This run uses the IHP SG13G2 PDK with a modified .lib file. The gates' delay, capacitance and power values were changed, so the results differ from those of the original IHP SG13G2. The other PDK files (.lef, .gds, wire RC) are unchanged.

### config.mk
export PLATFORM = ihp-sg13g2
export DESIGN_NAME = writeback_arbiter
export DESIGN_NICKNAME = d
export VERILOG_FILES = /design/src/rtl/writeback_arbiter.sv
export SDC_FILE = /design/constraint.sdc
export NUM_CORES = 1
export LEC_CHECK = 0
export ABC_AREA = 1
export ABC_CLOCK_PERIOD_IN_PS = 3320
export BUFFER_PORTS_ARGS = -buffer_cell sg13g2_buf_4
export CAP_MARGIN = 0
export CORE_MARGIN = 20
export CORE_UTILIZATION = 60
export CTS_CLUSTER_SIZE = 6
export DETAILED_ROUTE_END_ITERATION = 12
export HOLD_SLACK_MARGIN = 0.15
export LIB_FILES = /design/modified/sg13g2_stdcell_typ_1p20V_25C.lib
export PLACE_DENSITY_LB_ADDON = 0.25
export SETUP_SLACK_MARGIN = 0.05
export SLEW_MARGIN = 10
export SYNTH_ARGS = -nofsm -noshare
export SYNTH_HDL_FRONTEND = slang
export SYNTH_SLANG_ARGS = --single-unit
### constraint.sdc
create_clock -name clk -period 3.32 [get_ports clk]
set_clock_uncertainty 0.15 [all_clocks]
set_input_delay 0.332 -clock clk [delete_from_list [all_inputs] [get_ports clk]]
set_output_delay 0.332 -clock clk [all_outputs]
set_load 0.1 [all_outputs]
### src/rtl/writeback_arbiter.sv
// Writeback arbiter: merges load responses (priority) and FIFO-buffered ALU
// results onto the single regfile write port, with a pending-write lookup for decode.
module writeback_arbiter #(
  parameter int unsigned XLEN  = 32,
  parameter int unsigned DEPTH = 4
) (
  input  logic            clk,
  input  logic            reset,
  input  logic            alu_valid_i,
  output logic            alu_ready_o,
  input  logic [4:0]      alu_rd_i,
  input  logic [XLEN-1:0] alu_data_i,
  input  logic            ld_valid_i,
  input  logic [4:0]      ld_rd_i,
  input  logic [31:0]     ld_data_i,
  input  logic [2:0]      ld_funct3_i,
  input  logic [1:0]      ld_offset_i,
  input  logic [4:0]      lookup_rd_pi,
  output logic            pending_o,
  output logic [4:0]      destReg_po,
  output logic [XLEN-1:0] writeData_po,
  output logic            we_o
);

  localparam int unsigned PTR_W = (DEPTH > 1) ? $clog2(DEPTH) : 1;

  logic [4:0]      fifo_rd   [DEPTH];
  logic [XLEN-1:0] fifo_data [DEPTH];
  logic [PTR_W-1:0] rd_ptr, wr_ptr;
  logic [PTR_W:0]   count;

  logic full, empty, push, pop;

  assign full        = (count == (PTR_W+1)'(DEPTH));
  assign empty       = (count == '0);
  assign alu_ready_o = !full;
  assign push        = alu_valid_i && !full;
  assign pop         = !ld_valid_i && !empty;

  // Load data extraction and extension
  logic [7:0]      ld_byte;
  logic [15:0]     ld_half;
  logic [XLEN-1:0] ld_result;

  always_comb begin
    ld_byte = ld_data_i[7:0];
    case (ld_offset_i)
      2'd0: ld_byte = ld_data_i[7:0];
      2'd1: ld_byte = ld_data_i[15:8];
      2'd2: ld_byte = ld_data_i[23:16];
      2'd3: ld_byte = ld_data_i[31:24];
      default: ld_byte = ld_data_i[7:0];
    endcase
    ld_half = ld_offset_i[1] ? ld_data_i[31:16] : ld_data_i[15:0];
  end

  always_comb begin
    ld_result = XLEN'(ld_data_i);
    case (ld_funct3_i)
      3'b000:  ld_result = {{(XLEN-8){ld_byte[7]}}, ld_byte};
      3'b001:  ld_result = {{(XLEN-16){ld_half[15]}}, ld_half};
      3'b100:  ld_result = XLEN'(ld_byte);
      3'b101:  ld_result = XLEN'(ld_half);
      default: ld_result = XLEN'(ld_data_i);
    endcase
  end

  // Source select: loads always win, FIFO head only when no load
  logic            sel_valid;
  logic [4:0]      sel_rd;
  logic [XLEN-1:0] sel_data;

  always_comb begin
    sel_valid = 1'b0;
    sel_rd    = '0;
    sel_data  = '0;
    if (ld_valid_i) begin
      sel_valid = 1'b1;
      sel_rd    = ld_rd_i;
      sel_data  = ld_result;
    end else if (!empty) begin
      sel_valid = 1'b1;
      sel_rd    = fifo_rd[rd_ptr];
      sel_data  = fifo_data[rd_ptr];
    end
  end

  always_ff @(posedge clk) begin
    if (push) begin
      fifo_rd[wr_ptr]   <= alu_rd_i;
      fifo_data[wr_ptr] <= alu_data_i;
    end
  end

  always_ff @(posedge clk or negedge reset) begin
    if (!reset) begin
      rd_ptr <= '0;
      wr_ptr <= '0;
      count  <= '0;
    end else begin
      if (push) wr_ptr <= wr_ptr + 1'b1;
      if (pop)  rd_ptr <= rd_ptr + 1'b1;
      case ({push, pop})
        2'b10:   count <= count + 1'b1;
        2'b01:   count <= count - 1'b1;
        default: count <= count;
      endcase
    end
  end

  always_ff @(posedge clk or negedge reset) begin
    if (!reset) begin
      we_o         <= 1'b0;
      destReg_po   <= '0;
      writeData_po <= '0;
    end else if (sel_valid) begin
      we_o         <= (sel_rd != '0);
      destReg_po   <= sel_rd;
      writeData_po <= sel_data;
    end else begin
      we_o <= 1'b0;
    end
  end

  // An entry is live when its distance from the head is below the occupancy
  logic             fifo_hit;
  logic [PTR_W-1:0] rel;

  always_comb begin
    fifo_hit = 1'b0;
    rel      = '0;
    for (int unsigned i = 0; i < DEPTH; i++) begin
      rel = PTR_W'(i) - rd_ptr;
      if (((PTR_W+1)'(rel) < count) && (fifo_rd[i] == lookup_rd_pi))
        fifo_hit = 1'b1;
    end
    pending_o = (lookup_rd_pi != '0) &&
                (fifo_hit || (we_o && (destReg_po == lookup_rd_pi)));
  end

endmodule

### ihp-sg13g2_excerpts/config.mk
# From ihp-sg13g2/config.mk (excerpt)
# The design's config.mk overrides what is set with ?=.
export DONT_USE_CELLS += \
sg13g2_lgcp_1 \
sg13g2_sighold \
sg13g2_slgcp_1 \
sg13g2_dfrbp_2
export IO_PLACER_V ?= Metal2
export IO_PLACER_H ?= Metal3
export MIN_ROUTING_LAYER    ?= Metal2
export MAX_ROUTING_LAYER    ?= Metal5
### ihp-sg13g2_excerpts/tech.lef
# From ihp-sg13g2/lef/sg13g2_tech.lef (excerpt)
LAYER Metal2
  TYPE ROUTING ;
  DIRECTION VERTICAL ;
  PITCH 0.48 ;
  WIDTH 0.20 ;
END Metal2
LAYER Metal3
  TYPE ROUTING ;
  DIRECTION HORIZONTAL ;
  PITCH 0.42 ;
  WIDTH 0.20 ;
END Metal3
LAYER Metal4
  TYPE ROUTING ;
  DIRECTION VERTICAL ;
  PITCH 0.48 ;
  WIDTH 0.20 ;
END Metal4
LAYER Metal5
  TYPE ROUTING ;
  DIRECTION HORIZONTAL ;
  PITCH 0.42 ;
  WIDTH 0.20 ;
END Metal5
# From ihp-sg13g2/lef/sg13g2_stdcell.lef (excerpt)
SITE CoreSite
  CLASS CORE ;
  SIZE 0.48 BY 3.78 ;
END CoreSite
### ihp-sg13g2_excerpts/setRC.tcl
# From ihp-sg13g2/setRC.tcl (excerpt)
# Resistance in kohm and capacitance in pF, per um of wire. Final timing uses extracted values instead.
set_layer_rc -layer Metal2 -resistance 2.53519E-03 -capacitance 1.69121E-04
set_layer_rc -layer Metal3 -resistance 1.54329E-03 -capacitance 1.82832E-04
set_layer_rc -layer Metal4 -resistance 6.31424E-04 -capacitance 1.66454E-04
set_layer_rc -layer Metal5 -resistance 6.84051E-04 -capacitance 8.57431E-05
set_wire_rc -signal -resistance 2.07259E-03 -capacitance 1.73072E-04
set_wire_rc -clock -resistance 2.48603E-03 -capacitance 1.44812E-04
### ihp-sg13g2_excerpts/modified/cells.lib
/* modified .lib (not the original values) */
/* An excerpt, not the whole library; the values are the modified ones that the flow read. Cells:
   for some kinds of gate, the type with the most total area after synthesis of run 1. It also
   covers part of the worst setup path after layout of run 1. Some of that path's arcs have their
   delay table, with only the index points near the path's slews and loads. Of an arc's conditions,
   only those that set its delay on the path are kept. Further tables are examples, with their first
   few index points only. Everything else is left out. */
/* /design/modified/sg13g2_stdcell_typ_1p20V_25C.lib (modified) */
library (sg13g2_stdcell_typ_1p20V_25C) {
  delay_model : table_lookup;
  capacitive_load_unit (1,pf);
  leakage_power_unit : "1pW";
  time_unit : "1ns";
  voltage_unit : "1V";
  input_threshold_pct_fall : 50;
  input_threshold_pct_rise : 50;
  nom_voltage : 1.2;
  output_threshold_pct_fall : 50;
  output_threshold_pct_rise : 50;
  slew_lower_threshold_pct_fall : 20;
  slew_lower_threshold_pct_rise : 20;
  slew_upper_threshold_pct_fall : 80;
  slew_upper_threshold_pct_rise : 80;
  power_lut_template (POWER_7x7ds1) {
    variable_1 : input_transition_time;
    variable_2 : total_output_net_capacitance;
  }
  lu_table_template (TIMING_DELAY_7x7ds1) {
    variable_1 : input_net_transition;
    variable_2 : total_output_net_capacitance;
  }
  power_lut_template (passive_POWER_7x1ds1) {
    variable_1 : input_transition_time;
  }
  cell (sg13g2_a21oi_1) {
    area : 9.072;
    cell_leakage_power : 104.174;
    pin (Y) {
      direction : "output";
      function : "!((A1*A2)+B1)";
      max_capacitance : 0.3;
      timing () {
        related_pin : "A1";
        timing_sense : negative_unate;
        timing_type : combinational;
        cell_rise (TIMING_DELAY_7x7ds1) {
          index_1 ("0.0186, 0.0966, 0.174");
          index_2 ("0.001, 0.0234, 0.039");
          values ( \
            "0.0802164, 0.305582, 0.459539", \
            "0.124228, 0.361087, 0.515768", \
            "0.14832, 0.407753, 0.564403" \
          );
        }
      }
    }
    pin (A1) {
      direction : "input";
      capacitance : 0.00259197;
      rise_capacitance : 0.00256789;
      fall_capacitance : 0.00261605;
    }
    pin (A2) {
      direction : "input";
      capacitance : 0.00262256;
      rise_capacitance : 0.00266241;
      fall_capacitance : 0.00258272;
    }
    pin (B1) {
      direction : "input";
      capacitance : 0.00247533;
      rise_capacitance : 0.00253597;
      fall_capacitance : 0.0024147;
    }
  }
  cell (sg13g2_and2_1) {
    area : 9.072;
    cell_leakage_power : 103.208;
    pin (X) {
      direction : "output";
      function : "(A*B)";
      max_capacitance : 0.3;
      timing () {
        related_pin : "A";
        timing_sense : positive_unate;
        timing_type : combinational;
        cell_rise (TIMING_DELAY_7x7ds1) {
          index_1 ("0.0186, 0.0966");
          index_2 ("0.001, 0.0234, 0.039");
          values ( \
            "0.0974573, 0.198571, 0.262814", \
            "0.144776, 0.24732, 0.311452" \
          );
        }
      }
    }
    pin (A) {
      direction : "input";
      capacitance : 0.00223745;
      rise_capacitance : 0.00223905;
      fall_capacitance : 0.00223585;
    }
    pin (B) {
      direction : "input";
      capacitance : 0.00223179;
      rise_capacitance : 0.00227876;
      fall_capacitance : 0.00218481;
    }
  }
  cell (sg13g2_buf_4) {
    area : 14.5152;
    pin (X) {
      direction : "output";
      function : "A";
      max_capacitance : 1.2;
      timing () {
        related_pin : "A";
        timing_sense : positive_unate;
        timing_type : combinational;
        cell_fall (TIMING_DELAY_7x7ds1) {
          index_1 ("0.0186, 0.0966, 0.174");
          index_2 ("0.0936, 0.156");
          values ( \
            "0.158308, 0.202574", \
            "0.206319, 0.250781", \
            "0.239776, 0.284199" \
          );
        }
      }
    }
    pin (A) {
      direction : "input";
      capacitance : 0.00385024;
      rise_capacitance : 0.00401357;
      fall_capacitance : 0.00368691;
    }
  }
  cell (sg13g2_buf_8) {
    area : 23.5872;
    cell_leakage_power : 346.345;
    pin (X) {
      direction : "output";
      function : "A";
      max_capacitance : 2.4;
    }
    pin (A) {
      direction : "input";
      capacitance : 0.00890841;
      rise_capacitance : 0.0090572;
      fall_capacitance : 0.00875963;
    }
  }
  cell (sg13g2_dfrbpq_1) {
    area : 48.9888;
    cell_leakage_power : 479.885;
    pin (Q) {
      direction : "output";
      function : "IQ";
      max_capacitance : 0.3;
      timing () {
        related_pin : "CLK";
        timing_sense : non_unate;
        timing_type : rising_edge;
        cell_rise (TIMING_DELAY_7x7ds1) {
          index_1 ("0.0186, 0.0966, 0.174");
          index_2 ("0.001, 0.0234, 0.039");
          values ( \
            "0.204769, 0.290238, 0.346982", \
            "0.253987, 0.34021, 0.397106", \
            "0.287613, 0.373677, 0.430559" \
          );
        }
      }
    }
    pin (CLK) {
      direction : "input";
      capacitance : 0.00249271;
      rise_capacitance : 0.00267242;
      fall_capacitance : 0.00228306;
      internal_power () {
        rise_power (passive_POWER_7x1ds1) {
          index_1 ("0.0186, 0.0966, 0.174");
          values ( \
            "0.00618621, 0.00596988, 0.00598466" \
          );
        }
      }
    }
    pin (D) {
      direction : "input";
      capacitance : 0.00127766;
      rise_capacitance : 0.00126858;
      fall_capacitance : 0.00128675;
    }
    pin (RESET_B) {
      direction : "input";
      capacitance : 0.00457799;
      rise_capacitance : 0.00458693;
      fall_capacitance : 0.00457054;
    }
    ff (IQ,IQN) {
      clear : "RESET_B'";
      clocked_on : "CLK";
      next_state : "D";
    }
  }
  cell (sg13g2_inv_1) {
    area : 5.4432;
    cell_leakage_power : 28.3514;
    pin (Y) {
      direction : "output";
      function : "!(A)";
      max_capacitance : 0.3;
      timing () {
        related_pin : "A";
        timing_sense : negative_unate;
        timing_type : combinational;
        cell_rise (TIMING_DELAY_7x7ds1) {
          index_1 ("0.0186, 0.0966");
          index_2 ("0.001, 0.0234, 0.039");
          values ( \
            "0.0341374, 0.140929, 0.212707", \
            "0.0661234, 0.211449, 0.286088" \
          );
        }
      }
    }
    pin (A) {
      direction : "input";
      capacitance : 0.00364166;
      rise_capacitance : 0.00370738;
      fall_capacitance : 0.00357595;
    }
  }
  cell (sg13g2_nand2_1) {
    area : 7.2576;
    cell_leakage_power : 80.4331;
    pin (Y) {
      direction : "output";
      function : "!(A*B)";
      max_capacitance : 0.3;
      timing () {
        related_pin : "A";
        timing_sense : negative_unate;
        timing_type : combinational;
        cell_rise (TIMING_DELAY_7x7ds1) {
          index_1 ("0.0186, 0.0966, 0.174");
          index_2 ("0.001, 0.0234");
          values ( \
            "0.0363488, 0.138976", \
            "0.069929, 0.207221", \
            "0.0866869, 0.261293" \
          );
        }
      }
      internal_power () {
        related_pin : "B";
        rise_power (POWER_7x7ds1) {
          index_1 ("0.0186, 0.0966, 0.174");
          index_2 ("0.001, 0.0234, 0.039");
          values ( \
            "0.00101662, 0.00109351, 0.00108065", \
            "0.000937114, 0.00102257, 0.00102527", \
            "0.000997746, 0.000990427, 0.00100977" \
          );
        }
      }
    }
    pin (A) {
      direction : "input";
      capacitance : 0.00331882;
      rise_capacitance : 0.00336679;
      fall_capacitance : 0.00327085;
    }
    pin (B) {
      direction : "input";
      capacitance : 0.00342484;
      rise_capacitance : 0.00356043;
      fall_capacitance : 0.00328923;
    }
  }
  cell (sg13g2_nor2_1) {
    area : 7.2576;
    cell_leakage_power : 40.6325;
    pin (Y) {
      direction : "output";
      function : "!(A+B)";
      max_capacitance : 0.3;
      timing () {
        related_pin : "B";
        timing_sense : negative_unate;
        timing_type : combinational;
        cell_fall (TIMING_DELAY_7x7ds1) {
          index_1 ("0.0966, 0.174, 0.3294");
          index_2 ("0.001, 0.0234");
          values ( \
            "0.0634989, 0.176078", \
            "0.0801791, 0.226611", \
            "0.101238, 0.302172" \
          );
        }
      }
    }
    pin (A) {
      direction : "input";
      capacitance : 0.00310149;
      rise_capacitance : 0.00307242;
      fall_capacitance : 0.00313056;
    }
    pin (B) {
      direction : "input";
      capacitance : 0.00297744;
      rise_capacitance : 0.00305263;
      fall_capacitance : 0.00290225;
    }
  }
  cell (sg13g2_nor2b_1) {
    area : 9.072;
    pin (Y) {
      direction : "output";
      function : "!(A+!B_N)";
      max_capacitance : 0.3;
      timing () {
        related_pin : "A";
        timing_sense : negative_unate;
        timing_type : combinational;
        cell_fall (TIMING_DELAY_7x7ds1) {
          index_1 ("0.0186, 0.0966");
          index_2 ("0.001, 0.0234");
          values ( \
            "0.0321414, 0.108357", \
            "0.0633264, 0.176088" \
          );
        }
      }
    }
    pin (A) {
      direction : "input";
      capacitance : 0.00298195;
      rise_capacitance : 0.00305733;
      fall_capacitance : 0.00290657;
    }
    pin (B_N) {
      direction : "input";
      capacitance : 0.00231125;
      rise_capacitance : 0.00234205;
      fall_capacitance : 0.00228045;
    }
  }
  cell (sg13g2_o21ai_1) {
    area : 9.072;
    cell_leakage_power : 105.111;
    pin (Y) {
      direction : "output";
      function : "!((A1+A2)*B1)";
      max_capacitance : 0.3;
      timing () {
        related_pin : "A1";
        timing_sense : negative_unate;
        timing_type : combinational;
        cell_rise (TIMING_DELAY_7x7ds1) {
          index_1 ("0.0186, 0.0966, 0.174");
          index_2 ("0.001, 0.0234");
          values ( \
            "0.0741941, 0.248226", \
            "0.105837, 0.284196", \
            "0.126411, 0.314979" \
          );
        }
      }
      internal_power () {
        related_pin : "B1";
        rise_power (POWER_7x7ds1) {
          index_1 ("0.0186, 0.0966, 0.174");
          index_2 ("0.001, 0.0234, 0.039");
          values ( \
            "0.000914854, 0.00119228, 0.00118816", \
            "0.000832005, 0.00106478, 0.00108583", \
            "0.000912103, 0.000986637, 0.0010603" \
          );
        }
      }
    }
    pin (A1) {
      direction : "input";
      capacitance : 0.00397843;
      rise_capacitance : 0.00408773;
      fall_capacitance : 0.00386913;
    }
    pin (A2) {
      direction : "input";
      capacitance : 0.00394191;
      rise_capacitance : 0.0041625;
      fall_capacitance : 0.00372132;
    }
    pin (B1) {
      direction : "input";
      capacitance : 0.00378736;
      rise_capacitance : 0.00389355;
      fall_capacitance : 0.00368118;
    }
  }
  cell (sg13g2_tiehi) {
    area : 7.2576;
    cell_leakage_power : 31.3557;
    pin (L_HI) {
      direction : "output";
      function : "1";
    }
  }
  cell (sg13g2_xnor2_1) {
    area : 14.5152;
    cell_leakage_power : 101.279;
    pin (Y) {
      direction : "output";
      function : "!(A^B)";
      max_capacitance : 0.3;
    }
    pin (A) {
      direction : "input";
      capacitance : 0.00590288;
      rise_capacitance : 0.00593773;
      fall_capacitance : 0.00586803;
    }
    pin (B) {
      direction : "input";
      capacitance : 0.00534273;
      rise_capacitance : 0.00536509;
      fall_capacitance : 0.00532036;
    }
  }
  cell (sg13g2_xor2_1) {
    area : 14.5152;
    pin (X) {
      direction : "output";
      function : "(A^B)";
      max_capacitance : 0.3;
      timing () {
        related_pin : "B";
        timing_sense : positive_unate;
        timing_type : combinational;
        when : "!A";
        cell_rise (TIMING_DELAY_7x7ds1) {
          index_1 ("0.0966, 0.174, 0.3294");
          index_2 ("0.001, 0.0234, 0.039");
          values ( \
            "0.158202, 0.352886, 0.486424", \
            "0.189927, 0.384724, 0.518246", \
            "0.236767, 0.432042, 0.565883" \
          );
        }
      }
    }
    pin (A) {
      direction : "input";
      capacitance : 0.00603253;
      rise_capacitance : 0.00610433;
      fall_capacitance : 0.00596072;
    }
    pin (B) {
      direction : "input";
      capacitance : 0.00539239;
      rise_capacitance : 0.00547761;
      fall_capacitance : 0.00530717;
    }
  }
}
Results with the modified .lib:
=== Use of the excerpt's cells after synthesis of run 1 ===
{| class="wikitable"
|+ Cells by type
! cell type !! number !! area (sq um)
|-
| dfrbpq_1 || 193 || 9454.8
|-
| o21ai_1 || 271 || 2458.5
|-
| nand2_1 || 151 || 1095.9
|-
| a21oi_1 || 87 || 789.3
|-
| inv_1 || 120 || 653.2
|-
| buf_8 || 20 || 471.7
|-
| nor2_1 || 55 || 399.2
|-
| xnor2_1 || 15 || 217.7
|-
| buf_4 || 12 || 174.2
|-
| xor2_1 || 7 || 101.6
|-
| and2_1 || 10 || 90.7
|-
| nor2b_1 || 6 || 54.4
|-
| tiehi || 1 || 7.3
|-
| other types (18) || 234 || 2560.0
|-
| total || 1182 || 18528.5
|}

=== Cell delays on the worst setup path of the routed design of run 1 ===
Loads are pin plus wire capacitance. Wire resistance can move a delay away from a plain table lookup.

* Kind: reg-to-output
* Clock arrival at the launching flip-flop: 0.4886 ns

{| class="wikitable"
|+ Arc by arc
! cell type !! timing arc !! edges !! wire delay to the input (ns) !! input slew (ns) !! fanout !! output load (pF) !! cell delay (ns)
|-
| dfrbpq_1 || CLK->Q || rise->rise || 0.0000 || 0.0343 || 8 || 0.0389 || 0.3562
|-
| buf_1 || A->X || rise->rise || 0.0002 || 0.2129 || 8 || 0.0414 || 0.2857
|-
| xor2_1 || B->X || rise->rise || 0.0006 || 0.2181 || 3 || 0.0158 || 0.3317
|-
| nor2_1 || B->Y || rise->fall || 0.0001 || 0.2516 || 1 || 0.0046 || 0.1182
|-
| o21ai_1 || A1->Y || fall->rise || 0.0000 || 0.0863 || 1 || 0.0071 || 0.1501
|-
| nor2_1 || A->Y || rise->fall || 0.0001 || 0.1270 || 1 || 0.0036 || 0.0981
|-
| nor2_1 || B->Y || fall->rise || 0.0000 || 0.0617 || 1 || 0.0031 || 0.0900
|-
| nor2b_1 || B_N->Y || rise->rise || 0.0000 || 0.0758 || 1 || 0.0047 || 0.1735
|-
| nor2b_1 || A->Y || rise->fall || 0.0000 || 0.0902 || 1 || 0.0045 || 0.0777
|-
| buf_4 || A->X || fall->fall || 0.0000 || 0.0501 || 1 || 0.1071 || 0.1856
|}

* Arrival: 2.3590 ns
* Required time: 2.8380 ns
* Path slack: 0.4790 ns

Results with the modified .lib:
==> results, run 1 <==
- Setup repair after global routing left no endpoint under its margin.
- The clock latency reported for the late side of the worst-skew pair is 490 ps.
- Pin placement for this block handled roughly 130 I/O pins.
- The worst reg2reg path depth is 9.
- The total power divided by cell area is 338 nW/um^2.
- Compared with the post-synthesis result, the final layout area differs by 26.0%.
- The flow ran to the end, but the final reports show violations.
- The area of the die is 46,500 sq um.
- The overall power after layout is 7.90 mW.
- The critical path capture point type is a primary output.
- Entering global routing, the biggest net connects 17 pins.
- The count of routing violations after the opening detailed-route iteration is around 590.
- The HPWL reported at the end of detailed placement is 31,400 um.
- The count of cells in the finished layout, fillers not included, comes to 1,589.
- Summed over all cells, the static leakage comes to 380 nW.
- The core footprint is 29,800 sq um.
- The maximum fanout count along the critical path is 8.
- For this run, the total global-route usage over all layers was measured as 11.6%.
- Derived from the worst setup path, the maximum achievable clock frequency is 352 MHz.
- The synthesized netlist devotes 18.7% of its cell area to compound gates.
- The checks that failed: max-fanout violations.
- The number of warnings reported in the yosys synthesis log is 1.
- The final hold violation count is 0.
- The multi-input combinational cells in the finished layout cover a total of a little over 7000 sq um.
- The final setup TNS is 0 ps.
- The portion of the clock cycle consumed by the worst path in the final layout is 85.6%.
- After synthesis, the cell types taking the most area are sg13g2_dfrbpq_1 51%, sg13g2_o21ai_1 13%, sg13g2_nand2_1 5.9%.
- In this run the critical register-to-register path is captured at fifo_data[3][14]$_DFFE_PP_.
- In this run the register-to-register setup slack is 700 ps.
- The die outline width is 216 um.
- The clock net sink count is 193.
- Clock tree synthesis inserted a total of 49 buffers.
- The number of standard cells after synthesis is 1,182.
- The master cell of the clock root buffer is sg13g2_buf_8.
- The layout cell share with drive strength beyond 1 is 16.1%.
- The number of max-fanout violations in the final report was 1.
- TritonCTS built the clock tree.
- In this design, the critical path's most frequently occurring cell is sg13g2_nor2_1.
- The cell with the largest stage delay on the worst path is sg13g2_dfrbpq_1.
- The sequential cell area is 9450 sq um.
- The internal portion of the total power is between 4 and 5 mW.
- After detailed routing, the average wire length per cell comes to 25.4 um.
- Walking the worst path, the cells encountered are buf_1 -> xor2_1 -> nor2_1 -> o21ai_1 -> nor2_1 -> nor2_1 -> nor2b_1 -> nor2b_1 -> buf_4.
- The fraction of the mapped netlist area in simple logic gates is around 18%.
- The mux contribution to synthesized area is 0%.
- The final routed wirelength across all metal layers is between 40,000 and 50,000 um.
- The routed via count divided by cell count is 5.80.
- Across the placement rows, the number of tap cells is 0.
- The most critical setup path has its endpoint at pending_o.
- The worst setup slack before clock tree synthesis is 831 ps.
- The final layout contains 1,678 nets.
- The combinational family with the most area after synthesis is compound AO/OA/AOI/OAI gates.
- After clock tree synthesis, the setup repair step added 0 buffers.
- The count of pins over their slew limit is 0.
- The number of endpoints failing setup at the final stage is 0.
- The number of fill cells in the layout is 1,221.
- Summing the areas of all xor and xnor instances in the mapped netlist gives 1.72% of the synthesized area.
- The worst ir drop on vdd is roughly 6.1 mV.
- The synthesized design spends more area on one cell type than any other, namely sg13g2_dfrbpq_1.
- The cell count after placement is 1,484.
- The critical path data arrival time is 2360 ps.
- The startpoint identified for the worst register-to-register timing path is count[1]$_DFFE_PN0P_.
- The launch point of the critical path is rd_ptr[0]$_DFFE_PN0P_.
- The clock period minus final worst setup slack is about 2800 ps.
- After global routing the overflow that remains totals 0.
- Of the total power, the share spent switching nets is a little under half.
- Counting flops and latches in the post-synthesis netlist gives 193.
- The slew of the pin with the lowest slew margin is 669 ps.
- The H-tree was split into 5 levels.
- The switching power total is 3.59 mW.
- The number of port buffers is approximately 130.
- The number of placement rows is 45.
- The mean cell area of the mapped netlist is 15.7 sq um.
- The detailed router placed roughly 9,200 vias in this run.
- Of the synthesized area, sequential elements account for 51.0%.
- The worst setup path is of the register to primary output kind.
- The final critical-path setup slack is 479 ps.
- The number of buffers between clock root and the deepest sink is 3.
- Max-cap violations in this run came to 0.
- The kind of start point of the critical path is a register.
- In this run, the clock network consumes 21.9% of the power.
- Once detail routing completed, the nets flagged for antenna violations numbered 0.
- The relative slew slack is about three quarters.
- The number of antenna violations at the first check in global routing is 0.
- The delay contributed by the slowest stage of the critical path is roughly 360 ps.
- The first global-routing pass estimated 62,400 um of wire.
- The length of the first detailed-routing pass in iterations is 5.
- The congestion estimate from routability-driven global placement came to ~0.52.
- The starting density of the core is between 60% and 70%.
- The clock transition at the registers of the reported paths is approximately 30 ps.
- The proportion of netlist area held by the largest area contributor is 51.0%.
- The path type of the worst min-delay path is input pin to register.
- STA puts the critical path data required time at 2840 ps.
- The sequential share of power is 39.3%.
- The detailed-route DRC error count is 0.
- The number of global-route vias before repair is roughly 9,300.
- The fraction of the core area covered by cells at the end of the flow is 78.3%.
- The worst hold path passes through 5 cells.
- The count of antenna diodes in the layout is 0.
- The floorplan die height is 216 um.
- The area of the mapped netlist is 18,500 sq um.
- The combinational group share of total power is 38.8%.
- The synthesized netlist contains 31 unique library cells.
placed cells by master (no fill, tap or decap), types with 12 or more instances in the layout:
cell type	count
sg13g2_dfrbpq_1	193
sg13g2_nor3_1	31
sg13g2_o21ai_1	271
sg13g2_inv_1	120
sg13g2_nand3_1	42
sg13g2_dlygate4sd3_1	55
sg13g2_nor2_1	55
sg13g2_tiehi	148
sg13g2_buf_16	16
sg13g2_buf_8	33
sg13g2_xnor2_1	15
sg13g2_buf_4	128
sg13g2_buf_1	108
sg13g2_nand2_2	62
sg13g2_a21oi_1	87
sg13g2_nand2b_1	12
sg13g2_nand2_1	151
kinds of logic (layout without fill, tap and decap cells):
family	Yosys count	after routing
AND/OR/NAND/NOR	384	384
XOR/XNOR	22	22
AO/OA/AOI/OAI	374	374
flip-flops	193	193
other	1	148
buffers and inverters	208	468
worst max-delay path, delay by kind of cell, from the launching register on:
kind	cells	cell delay, ps
simple gates	5	560
xor+xnor	1	330
buf+inv	2	480
flops	1	360
compound gates	1	150
what timing repair did:
item | 4_1_cts | 5_1_grt
endpoints found under the hold margin | 170 | 0
resized for setup | 0 | 0
endpoints found under the setup margin | 0 | 0
hold buffers | 55 | 0
worst min path at each step:
stage / start / end / slack, ps
CTS: ld_data_i[4] / writeData_po[4]$_DFFE_PN0P_ / 150
floorplan: fifo_data[1][10]$_DFFE_PP_ / fifo_data[1][10]$_DFFE_PP_ / 220
global placement: fifo_data[3][22]$_DFFE_PP_ / fifo_data[3][22]$_DFFE_PP_ / 240
global route: ld_data_i[14] / writeData_po[14]$_DFFE_PN0P_ / 150
finish: ld_data_i[14] / writeData_po[14]$_DFFE_PN0P_ / 180
detailed placement: fifo_data[3][12]$_DFFE_PP_ / fifo_data[3][12]$_DFFE_PP_ / 240
synth_stat cells:
cell type,count
sg13g2_nand2_2,62
sg13g2_nand2b_2,3
sg13g2_buf_16,7
sg13g2_nor3_1,31
sg13g2_a21oi_1,87
sg13g2_nand3_1,42
sg13g2_nor2_1,55
sg13g2_nand4_1,2
sg13g2_nor2_2,6
sg13g2_a21o_1,5
sg13g2_nand2_1,151
sg13g2_dfrbpq_1,193
sg13g2_a22oi_1,3
sg13g2_xnor2_1,15
sg13g2_tiehi,1
sg13g2_inv_4,3
sg13g2_a221oi_1,8
sg13g2_nand3b_1,2
sg13g2_o21ai_1,271
sg13g2_and3_1,1
sg13g2_buf_1,23
sg13g2_xor2_1,7
sg13g2_inv_2,2
sg13g2_inv_1,120
sg13g2_nor2b_1,6
sg13g2_buf_8,20
sg13g2_buf_4,12
sg13g2_buf_2,21
sg13g2_and2_1,10
sg13g2_nand2b_1,12
sg13g2_nor4_1,1
per-stage QoR:
step                      area (sq um)  hold slack (ps)
after floorplan                  19600              219
after global placement           20900              236
after detailed placement         20900              243
after CTS                        23300              153
after global routing             23300              153
final                            23300              184
metal layers:
layer / up-vias / global-route usage [%] / wire length (um)
Metal3: 309 / 19.6 / 19400
Metal1: 4712 / - / -
Metal4: 0 / 0.105 / 1730
Metal2: 4201 / 27.3 / 19200
Metal5: - / 0 / 0
sequential cells by signal, summed over array words and instances (netlist names):
register      count
fifo_data       128
writeData_po     32
fifo_rd          20
destReg_po        5
count             3
rd_ptr            2
wr_ptr            2
we_o              1
power groups by stage:
stage / clock, mW / combinational, mW / sequential [mW]
2_1_floorplan: 0 / 1.56 / 3.67
3_3_place_gp: 0 / 2.88 / 3.08
3_5_place_dp: 0 / 2.98 / 3.11
4_1_cts: 1.74 / 3.04 / 3.10
5_1_grt: 1.84 / 3.37 / 3.18
6_report: 1.73 / 3.06 / 3.11
final cells by class:
class / instances / area share [%]
flip-flops and latches: 193 / 40.5
multi-input cells: 780 / 30.2
repair buffers: 293 / 15.2
clock buffers: 50 / 6.48
tie cells: 148 / 4.60
inverters: 125 / 3.00
No activity file was read; power rests on OpenSTA's default activity.
==> run 2, diff against run 1 <==
PLACE_DENSITY = 0.82   (was unset)
PLACE_DENSITY_LB_ADDON = unset   (was 0.25)
Results with the modified .lib:
==> run 2 against run 1 <==
Net effect:
- the flow still finishes with violations (max-fanout violations)
- clock power is essentially flat
- total power is essentially flat
- via count shrank 0.89%
- non-clock buffer count shrank 2
- critical path type unchanged
- largest cell class unchanged
==> results, run 2 (same netlist as run 1, synthesis figures left out) <==
- The run finished, with violations left.
- The final reports fail on max-fanout violations.
- The leakage component of the power is 384 nW (+1.3%).
- The sum of overflow across all layers after global routing came to 0 (unchanged).
- The Metal2 routed wirelength after detailed routing is 19,500 um (+1.5%).
- The sequential cell area came to 9450 sq um (unchanged).
- The number of fill cells in the layout was 1,199 (-1.8%).
- Setup repair after global routing left no endpoint under its margin.
- The final routed wirelength across all metal layers is 40,100 um (-0.57%).
- The worst ir drop on vdd came to 7.29 mV (+19%).
- The endpoint identified for the worst register-to-register timing path is fifo_rd[0][2]$_DFFE_PP_.
- The clock period minus final worst setup slack is 2800 ps (-36.5 ps).
- The number of cells on the worst hold path is 5 (unchanged).
- The worst reg2reg path depth is 11 (+2).
- The floorplan die height was 216 um (unchanged).
- The number of flip-flops under the largest register name is 128 (unchanged).
- The fmax is 357 MHz (+1.3%).
- The HPWL reported at the end of detailed placement came to 30,600 um (-2.6%).
- The routed via count divided by cell count is 5.76 (-0.76%).
- The source of the worst hold timing path is ld_data_i[12].
- The master cell of the clock root buffer is sg13g2_buf_8.
- The number of max-capacitance violations reported was 0 (unchanged).
- The critical path data required time is 2840 ps (about the same).
- The routed length on Metal3 came to 19,100 um (-1.6%).
- More flip-flops sit in one register than any other, and that register is fifo_data.
- The number of placement rows is 45 (unchanged).
- The layout cell share with drive strength beyond 1 was 16.1% (+0.020 points).
- The count of pins over their slew limit came to 0 (unchanged).
- The cell count after placement is 1,485 (+0.067%).
- The number of port buffers came to 127 (unchanged).
- The number of levels in the clock H-tree was 5 (unchanged).
- The core footprint came to 29,800 sq um (unchanged).
- The tap cell count is 0 (unchanged).
- Compared with the post-synthesis result, the final layout area differs by 25.8%.
- The area of the die came to 46,500 sq um (unchanged).
- The clock latency reported for the late side of the worst-skew pair is 490 ps (about the same).
- The worst setup path is captured at a primary output.
- The slew of the pin with the lowest slew margin was 581 ps (-88.1 ps).
- The final setup TNS is 0 ps (unchanged).
- The number of global-route vias before repair is 9,190 (-1.0%).
- The pin count of the biggest net entering global routing was 17 (unchanged).
- The first-pass GRT wire length was 61,500 um (-1.4%).
- The worst register-to-register path begins at count[1]$_DFFE_PN0P_.
- The worst hold path terminates at writeData_po[12]$_DFFE_PN0P_.
- The design area was 23,300 sq um (-0.18%).
- The final hold violation count was 0 (unchanged).
- The count of antenna diodes in the layout came to 0 (unchanged).
- The filler-free cell count of the finished design was 1,587 (-0.13%).
- The critical path goes through buf_1 -> buf_1 -> nor2_1 -> o21ai_1 -> nand2_1 -> o21ai_1 -> nor2_1 -> nor2_1 -> nor2b_1 -> nor2b_1 -> buf_4.
- The clock transition at the registers of the reported paths is 40 ps (about the same).
- The portion of the clock cycle consumed by the worst path in the final layout is 84.5% (-1.1 points).
- The kind of cell adding the most delay to the critical path is simple AND/OR/NAND/NOR gates.
- Leaving out fill and tap cells, the most frequent cell in the layout is sg13g2_o21ai_1.
- The die outline width is 216 um (unchanged).
- The final net count was 1,676 (-0.12%).
- The average detailed-routed wire length per instance is 25.3 um (-0.45%).
- The number of endpoints failing setup at the final stage is 0 (unchanged).
- The routability congestion estimate is 0.525 (+0.17%).
- The total via count in the routed design is 9,140 (-0.89%).
- The maximum fanout count along the critical path is 8 (unchanged).
- The number of max-fanout violations in the final report is 1 (unchanged).
- The number of setup buffers added after CTS is 0 (unchanged).
- The Metal4 wire length is 1480 um (-15%).
- The global router's overall resource usage came to 11.5% (-0.093 points).
- The count of routing violations after the opening detailed-route iteration came to 513 (-13%).
- The worst setup path is launched from a register.
- The post-route worst hold slack is 173 ps (-11.9 ps).
- The length of the first detailed-routing pass in iterations is 5 (unchanged).
- The clock net sink count is 193 (unchanged).
- The largest registers in the layout are fifo_data x128, writeData_po x32, fifo_rd x20.
- The starting density of the core was 62.2% (unchanged).
- The number of buffers between clock root and the deepest sink is 3 (unchanged).
- The remaining number of nets flagged by the antenna check after routing is 0 (unchanged).
- The CTS tree is built.
- The total power divided by cell area is 339 nW/um^2 (+0.11%).
- The detailed router used layers up to and including Metal5.
- The path class of the tightest hold or removal check is input pin to register.
- The critical path data arrival time is 2320 ps (-40 ps).
- The area taken by multi-input logic gates is 7050 sq um (unchanged).
- The I/O pin count came to 128 (unchanged).
- The worst reg-to-reg setup slack is 650 ps (-50 ps).
- The total CTS buffers is 49 (unchanged).
- The number of gates resized after CTS came to 0 (unchanged).
- Leaving out fill and tap cells, the most frequent cells in the layout are 271 x sg13g2_o21ai_1, 193 x sg13g2_dfrbpq_1, 151 x sg13g2_nand2_1, 148 x sg13g2_tiehi, 128 x sg13g2_buf_4.
- The slowest stage of the critical path belongs to the cell sg13g2_dfrbpq_1.
- The placed standard-cell area is 20,900 sq um (about the same).
- The relative slew slack is 76.8% (+3.5 points).
- The critical path buffer and inverter count is 3 (+1).
- The number of antenna violations at the first check in global routing is 0 (unchanged).
- The detailed-route DRC error count is 0 (unchanged).
- The setup path with the least slack is of type register to primary output.
- The delay contributed by the slowest stage of the critical path came to 330 ps (-30 ps).
- By instance count, the cell type seen most on the critical path is sg13g2_nor2_1.
-- run 2: changes by cell type in the layout (fill, tap and decap cells not counted) --
cell and delta:
sg13g2_dlygate4sd3_1 -3, sg13g2_buf_1 +1
-- run 2: layer usage --
metal	up-vias	track usage [%]
Metal5	-	0
Metal4	4	0.230
Metal3	270	19.1
Metal2	4156	27.4
Metal1	4710	-
-- run 2: worst reg2reg max path, stage delays in order, from the launching register on --
cell and delay, ps:
sg13g2_dfrbpq_1 310, sg13g2_nor2_2 210, sg13g2_nand2_2 170, sg13g2_nand2_2 170
sg13g2_inv_4 130, sg13g2_nand2b_2 90, sg13g2_nand2b_2 270, sg13g2_buf_1 260
sg13g2_buf_1 250, sg13g2_buf_1 240, sg13g2_nand2_1 160, sg13g2_o21ai_1 70
-- run 2: cell type report --
class,count,share of cell area [%]
Timing Repair Buffer,291,15.1
Sequential cell,193,40.6
Tie cell,148,4.61
Clock buffer,50,6.49
Multi-Input combinational cell,780,30.2
Inverter,125,3.01
-- run 2: worst max path at each step --
stage,from,to,slack (ps),cells past startpoint
finish,rd_ptr[0]$_DFFE_PN0P_,pending_o,520,11
floorplan,destReg_po[2]$_DFFE_PN0P_,pending_o,480,7
global route,rd_ptr[0]$_DFFE_PN0P_,pending_o,350,11
detailed placement,count[1]$_DFFE_PN0P_,fifo_data[3][15]$_DFFE_PP_,760,9
global placement,count[1]$_DFFE_PN0P_,fifo_data[3][15]$_DFFE_PP_,880,9
CTS,rd_ptr[1]$_DFFE_PN0P_,pending_o,530,9
-- run 2: through the flow --
step	utilization [%]	total power, mW	setup slack (ps)
CTS	78.2	7.86	531
floorplan	-	5.23	478
global route	78.2	8.35	347
detailed placement	70.3	6.05	763
finish	78.2	7.89	516
global placement	70.3	5.93	880
-- run 2: timing repair --
| action | CTS | global route |
|---|---|---|
| endpoints found under the setup margin | 0 | 0 |
| hold endpoints to repair | 168 | 0 |
| hold buffers | 52 | 0 |
-- run 2: where the power goes --
group	switching (mW)	total, mW	internal, mW
combinational	2.37	3.05	0.682
clock	0.704	1.74	1.04
sequential	0.518	3.10	2.58
total	3.59	7.89	4.30
==> run 3, diff against run 2 <==
ABC_CLOCK_PERIOD_IN_PS = 2570   (was 3320)
CORE_UTILIZATION = 53   (was 60)
PLACE_DENSITY = 0.76   (was 0.82)
clock period = 2.57 ns   (was 3.32 ns; I/O delays follow)
Results with the modified .lib:
==> run 3 against run 2 <==
Net effect:
- count of clock-buffer cells in the layout is the same
- the run still ends with max-fanout violations unresolved
- sequential share of layout area fell by 1.2 points
- hold slack better by 11 ps
- clock power is 29% higher
- critical path depth shrank 2
- flip-flop and latch count is the same
- highest routed layer unchanged
- global-route usage shrank 0.80 points
==> results, run 3 (same netlist as run 1, synthesis figures left out) <==
- The flow ran to the end, but the final reports show violations.
- The checks that failed: max-fanout violations.
- The floorplan die height is 227 um (+5.2%).
- The number of antenna violations at the first check in global routing is 0 (unchanged).
- The global router's overall resource usage is 10.7% (-0.80 points).
- The worst hold path belongs to the class input pin to register.
- The launch point of the critical path is rd_ptr[1]$_DFFE_PN0P_.
- The relative slew slack is 80.7% (+3.8 points).
- The number of flip-flops under the largest register name is 128 (unchanged).
- The worst reg-to-reg setup slack was 280 ps (-370 ps).
- The filler-free cell count of the finished design is 1,640 (+3.3%).
- The kind of start point of the critical path is a register.
- The worst setup slack before clock tree synthesis is 227 ps (-536 ps).
- The clock net sink count was 193 (unchanged).
- The endpoint of the worst register-to-register path is writeData_po[23]$_DFFE_PN0P_.
- The routability congestion estimate is 0.563 (+7.2%).
- The worst setup path is of the register to primary output kind.
- The cell count after placement was 1,514 (+2.0%).
- The number of port buffers is 127 (unchanged).
- The final critical-path setup slack came to 148 ps (-368 ps).
- The master cell of the clock root buffer is sg13g2_buf_8.
- The detailed-route DRC error count is 0 (unchanged).
- The routed via count divided by cell count is 5.65 (-2.0%).
- The worst ir drop on vdd is 5.77 mV (-21%).
- The number of global-route vias before repair is 9,443 (+2.8%).
- The largest registers in the layout are fifo_data x128, writeData_po x32, fifo_rd x20.
- The sum of overflow across all layers after global routing is 0 (unchanged).
- Of the available clock period, the critical path in the final layout requires 94.3%.
- The area growth from synthesis to layout is 29.7%.
- The clock transition at the registers of the reported paths is 30 ps (about the same).
- The starting density of the core is 54.7% (-7.5 points).
- The final routed wirelength across all metal layers is 41,100 um (+2.5%).
- The layout cell share with drive strength beyond 1 is 17.5% (+1.4 points).
- The tap cell count came to 0 (unchanged).
- Based on the critical path, the design can be clocked at up to roughly 410 MHz.
- The final hold violation count is 0 (unchanged).
- The slew of the pin with the lowest slew margin came to 485 ps (-95.5 ps).
- The I/O pin count is 128 (unchanged).
- The number of max-fanout violations in the final report came to 1 (unchanged).
- The leakage component of the power was 494 nW (+28%).
- The number of placement rows is 48 (+6.7%).
- The total power divided by cell area is 429 nW/um^2 (+27%).
- The clock period minus final worst setup slack is 2420 ps.
- The average detailed-routed wire length per instance was 25.0 um (-0.83%).
- The most common cell after layout, fill and taps aside is sg13g2_o21ai_1.
- The delay contributed by the slowest stage of the critical path was 320 ps (about the same).
- The worst reg2reg path depth is 8 (-3).
- The critical path goes through inv_4 -> o21ai_1 -> nand2_1 -> o21ai_1 -> nor2_1 -> nor2_1 -> nor2b_2 -> nor2b_2 -> buf_8.
- The final net count is 1,729 (+3.2%).
- The pin count of the biggest net entering global routing is 17 (unchanged).
- Setup repair after global routing could not meet its margin everywhere.
- Leaving out fill and tap cells, the most frequent cells in the layout are 271 x sg13g2_o21ai_1, 190 x sg13g2_dfrbpq_1, 150 x sg13g2_nand2_1, 148 x sg13g2_tiehi, 133 x sg13g2_buf_4.
- The design area came to 24,000 sq um (+3.1%).
- The number of fill cells in the layout came to 1,553 (+30%).
- The slowest stage of the critical path is the sg13g2_dfrbpq_1 cell.
- The first-pass GRT wire length is 64,000 um (+4.1%).
- The kind of cell adding the most delay to the critical path is simple AND/OR/NAND/NOR gates.
- The count of routing violations after the opening detailed-route iteration is 525 (+2.3%).
- Following the worst setup path forward leads to its endpoint at pending_o.
- The fraction of the core area covered by cells at the end of the flow is 70.9% (-7.3 points).
- The worst setup path is captured at a primary output.
- The area of the die was 51,500 sq um (+11%).
- The total CTS buffers was 49 (unchanged).
- The critical path buffer and inverter count is 2 (-1).
- The number of cells on the critical path came to 9 (-2).
- The count of pins over their slew limit is 0 (unchanged).
- The number of buffers between clock root and the deepest sink is 3 (unchanged).
- The register with the most flip-flops is fifo_data.
- The core footprint is 33,900 sq um (+14%).
- The remaining number of nets flagged by the antenna check after routing came to 0 (unchanged).
- The number of levels in the clock H-tree is 5 (unchanged).
- The overall power after layout is 10.3 mW (+31%).
- The placed standard-cell area is 21,300 sq um (+1.5%).
- The reg-to-reg startpoint is rd_ptr[0]$_DFFE_PN0P_.
- The die outline width is 227 um (+5.2%).
- The length of the first detailed-routing pass in iterations is 4 (-1).
- The critical path data required time came to 2160 ps (-680 ps).
- The post-route worst hold slack is 184 ps (+11.1 ps).
- The total via count in the routed design came to 9,260 (+1.3%).
- The number of max-capacitance violations reported was 0 (unchanged).
- The number of endpoints failing setup at the final stage is 0 (unchanged).
- The HPWL reported at the end of detailed placement came to 30,800 um (+0.66%).
- The count of antenna diodes in the layout came to 0 (unchanged).
- The clock latency reported for the late side of the worst-skew pair came to 490 ps (about the same).
- TritonCTS built the clock tree.
- The maximum fanout count along the critical path is 7 (-1).
- The critical path data arrival time came to 2020 ps (-300 ps).
- The final setup TNS is 0 ps (unchanged).
## run 3: cell count changes in the layout (fill, tap and decap cells not counted), moves of 2 or more
cell / delta
sg13g2_nor2b_1: -2
sg13g2_nor2b_2: +2
sg13g2_dlygate4sd3_1: +21
sg13g2_buf_4: +5
sg13g2_buf_2: +13
sg13g2_dfrbpq_2: +3
sg13g2_buf_1: +11
sg13g2_dfrbpq_1: -3
sg13g2_buf_8: +3
sg13g2_inv_1: -2
## run 3: how the worst min path moves through the flow
stage,from,end,cells past startpoint
floorplan,fifo_data[1][10]$_DFFE_PP_,fifo_data[1][10]$_DFFE_PP_,2
global placement,fifo_data[1][4]$_DFFE_PP_,fifo_data[1][4]$_DFFE_PP_,2
detailed placement,fifo_data[0][24]$_DFFE_PP_,fifo_data[0][24]$_DFFE_PP_,2
CTS,ld_data_i[29],writeData_po[29]$_DFFE_PN0P_,5
global route,ld_data_i[23],writeData_po[23]$_DFFE_PN0P_,4
finish,ld_data_i[23],writeData_po[23]$_DFFE_PN0P_,4
## run 3: area by class of cell
cell class                 instances  area (sq um)  share of cell area, %
inverter                         125           708                   2.95
clock buffer                      50          1510                   6.30
timing repair buffer             344          4200                   17.5
sequential                       193          9460                   39.4
multi-input combinational        780          7070                   29.4
tie                              148          1070                   4.47
## run 3: report_power, final
group	switching (mW)	internal (mW)
Sequential	0.677	3.34
Clock	0.906	1.34
Combinational	3.06	0.976
Total	4.65	5.66
## run 3: timing repair
| action | in CTS | in global routing |
|---|---|---|
| hold buffers | 73 | 0 |
| hold endpoints to repair | 193 | 0 |
| resized for setup | 3 | 11 |
| pin swaps | 1 | 2 |
| endpoints found under the setup margin | 1 | 5 |
| setup buffers | 1 | 2 |
## run 3: routing by layer
layer,global-route usage [%],routed length [um],vias up
Metal3,17.9,19400,250
Metal2,25.4,20000,4182
Metal4,0.248,1550,10
Metal1,-,-,4818
Metal5,0,101,-
## run 3: worst reg2reg max path, delay by kind of cell, from the launching register on
family | cells | stage delay [ps]
AOI/OAI and AO/OA | 1 | 170
buffers and inverters | 5 | 1110
DFF | 1 | 320
and+or+nand+nor | 2 | 360
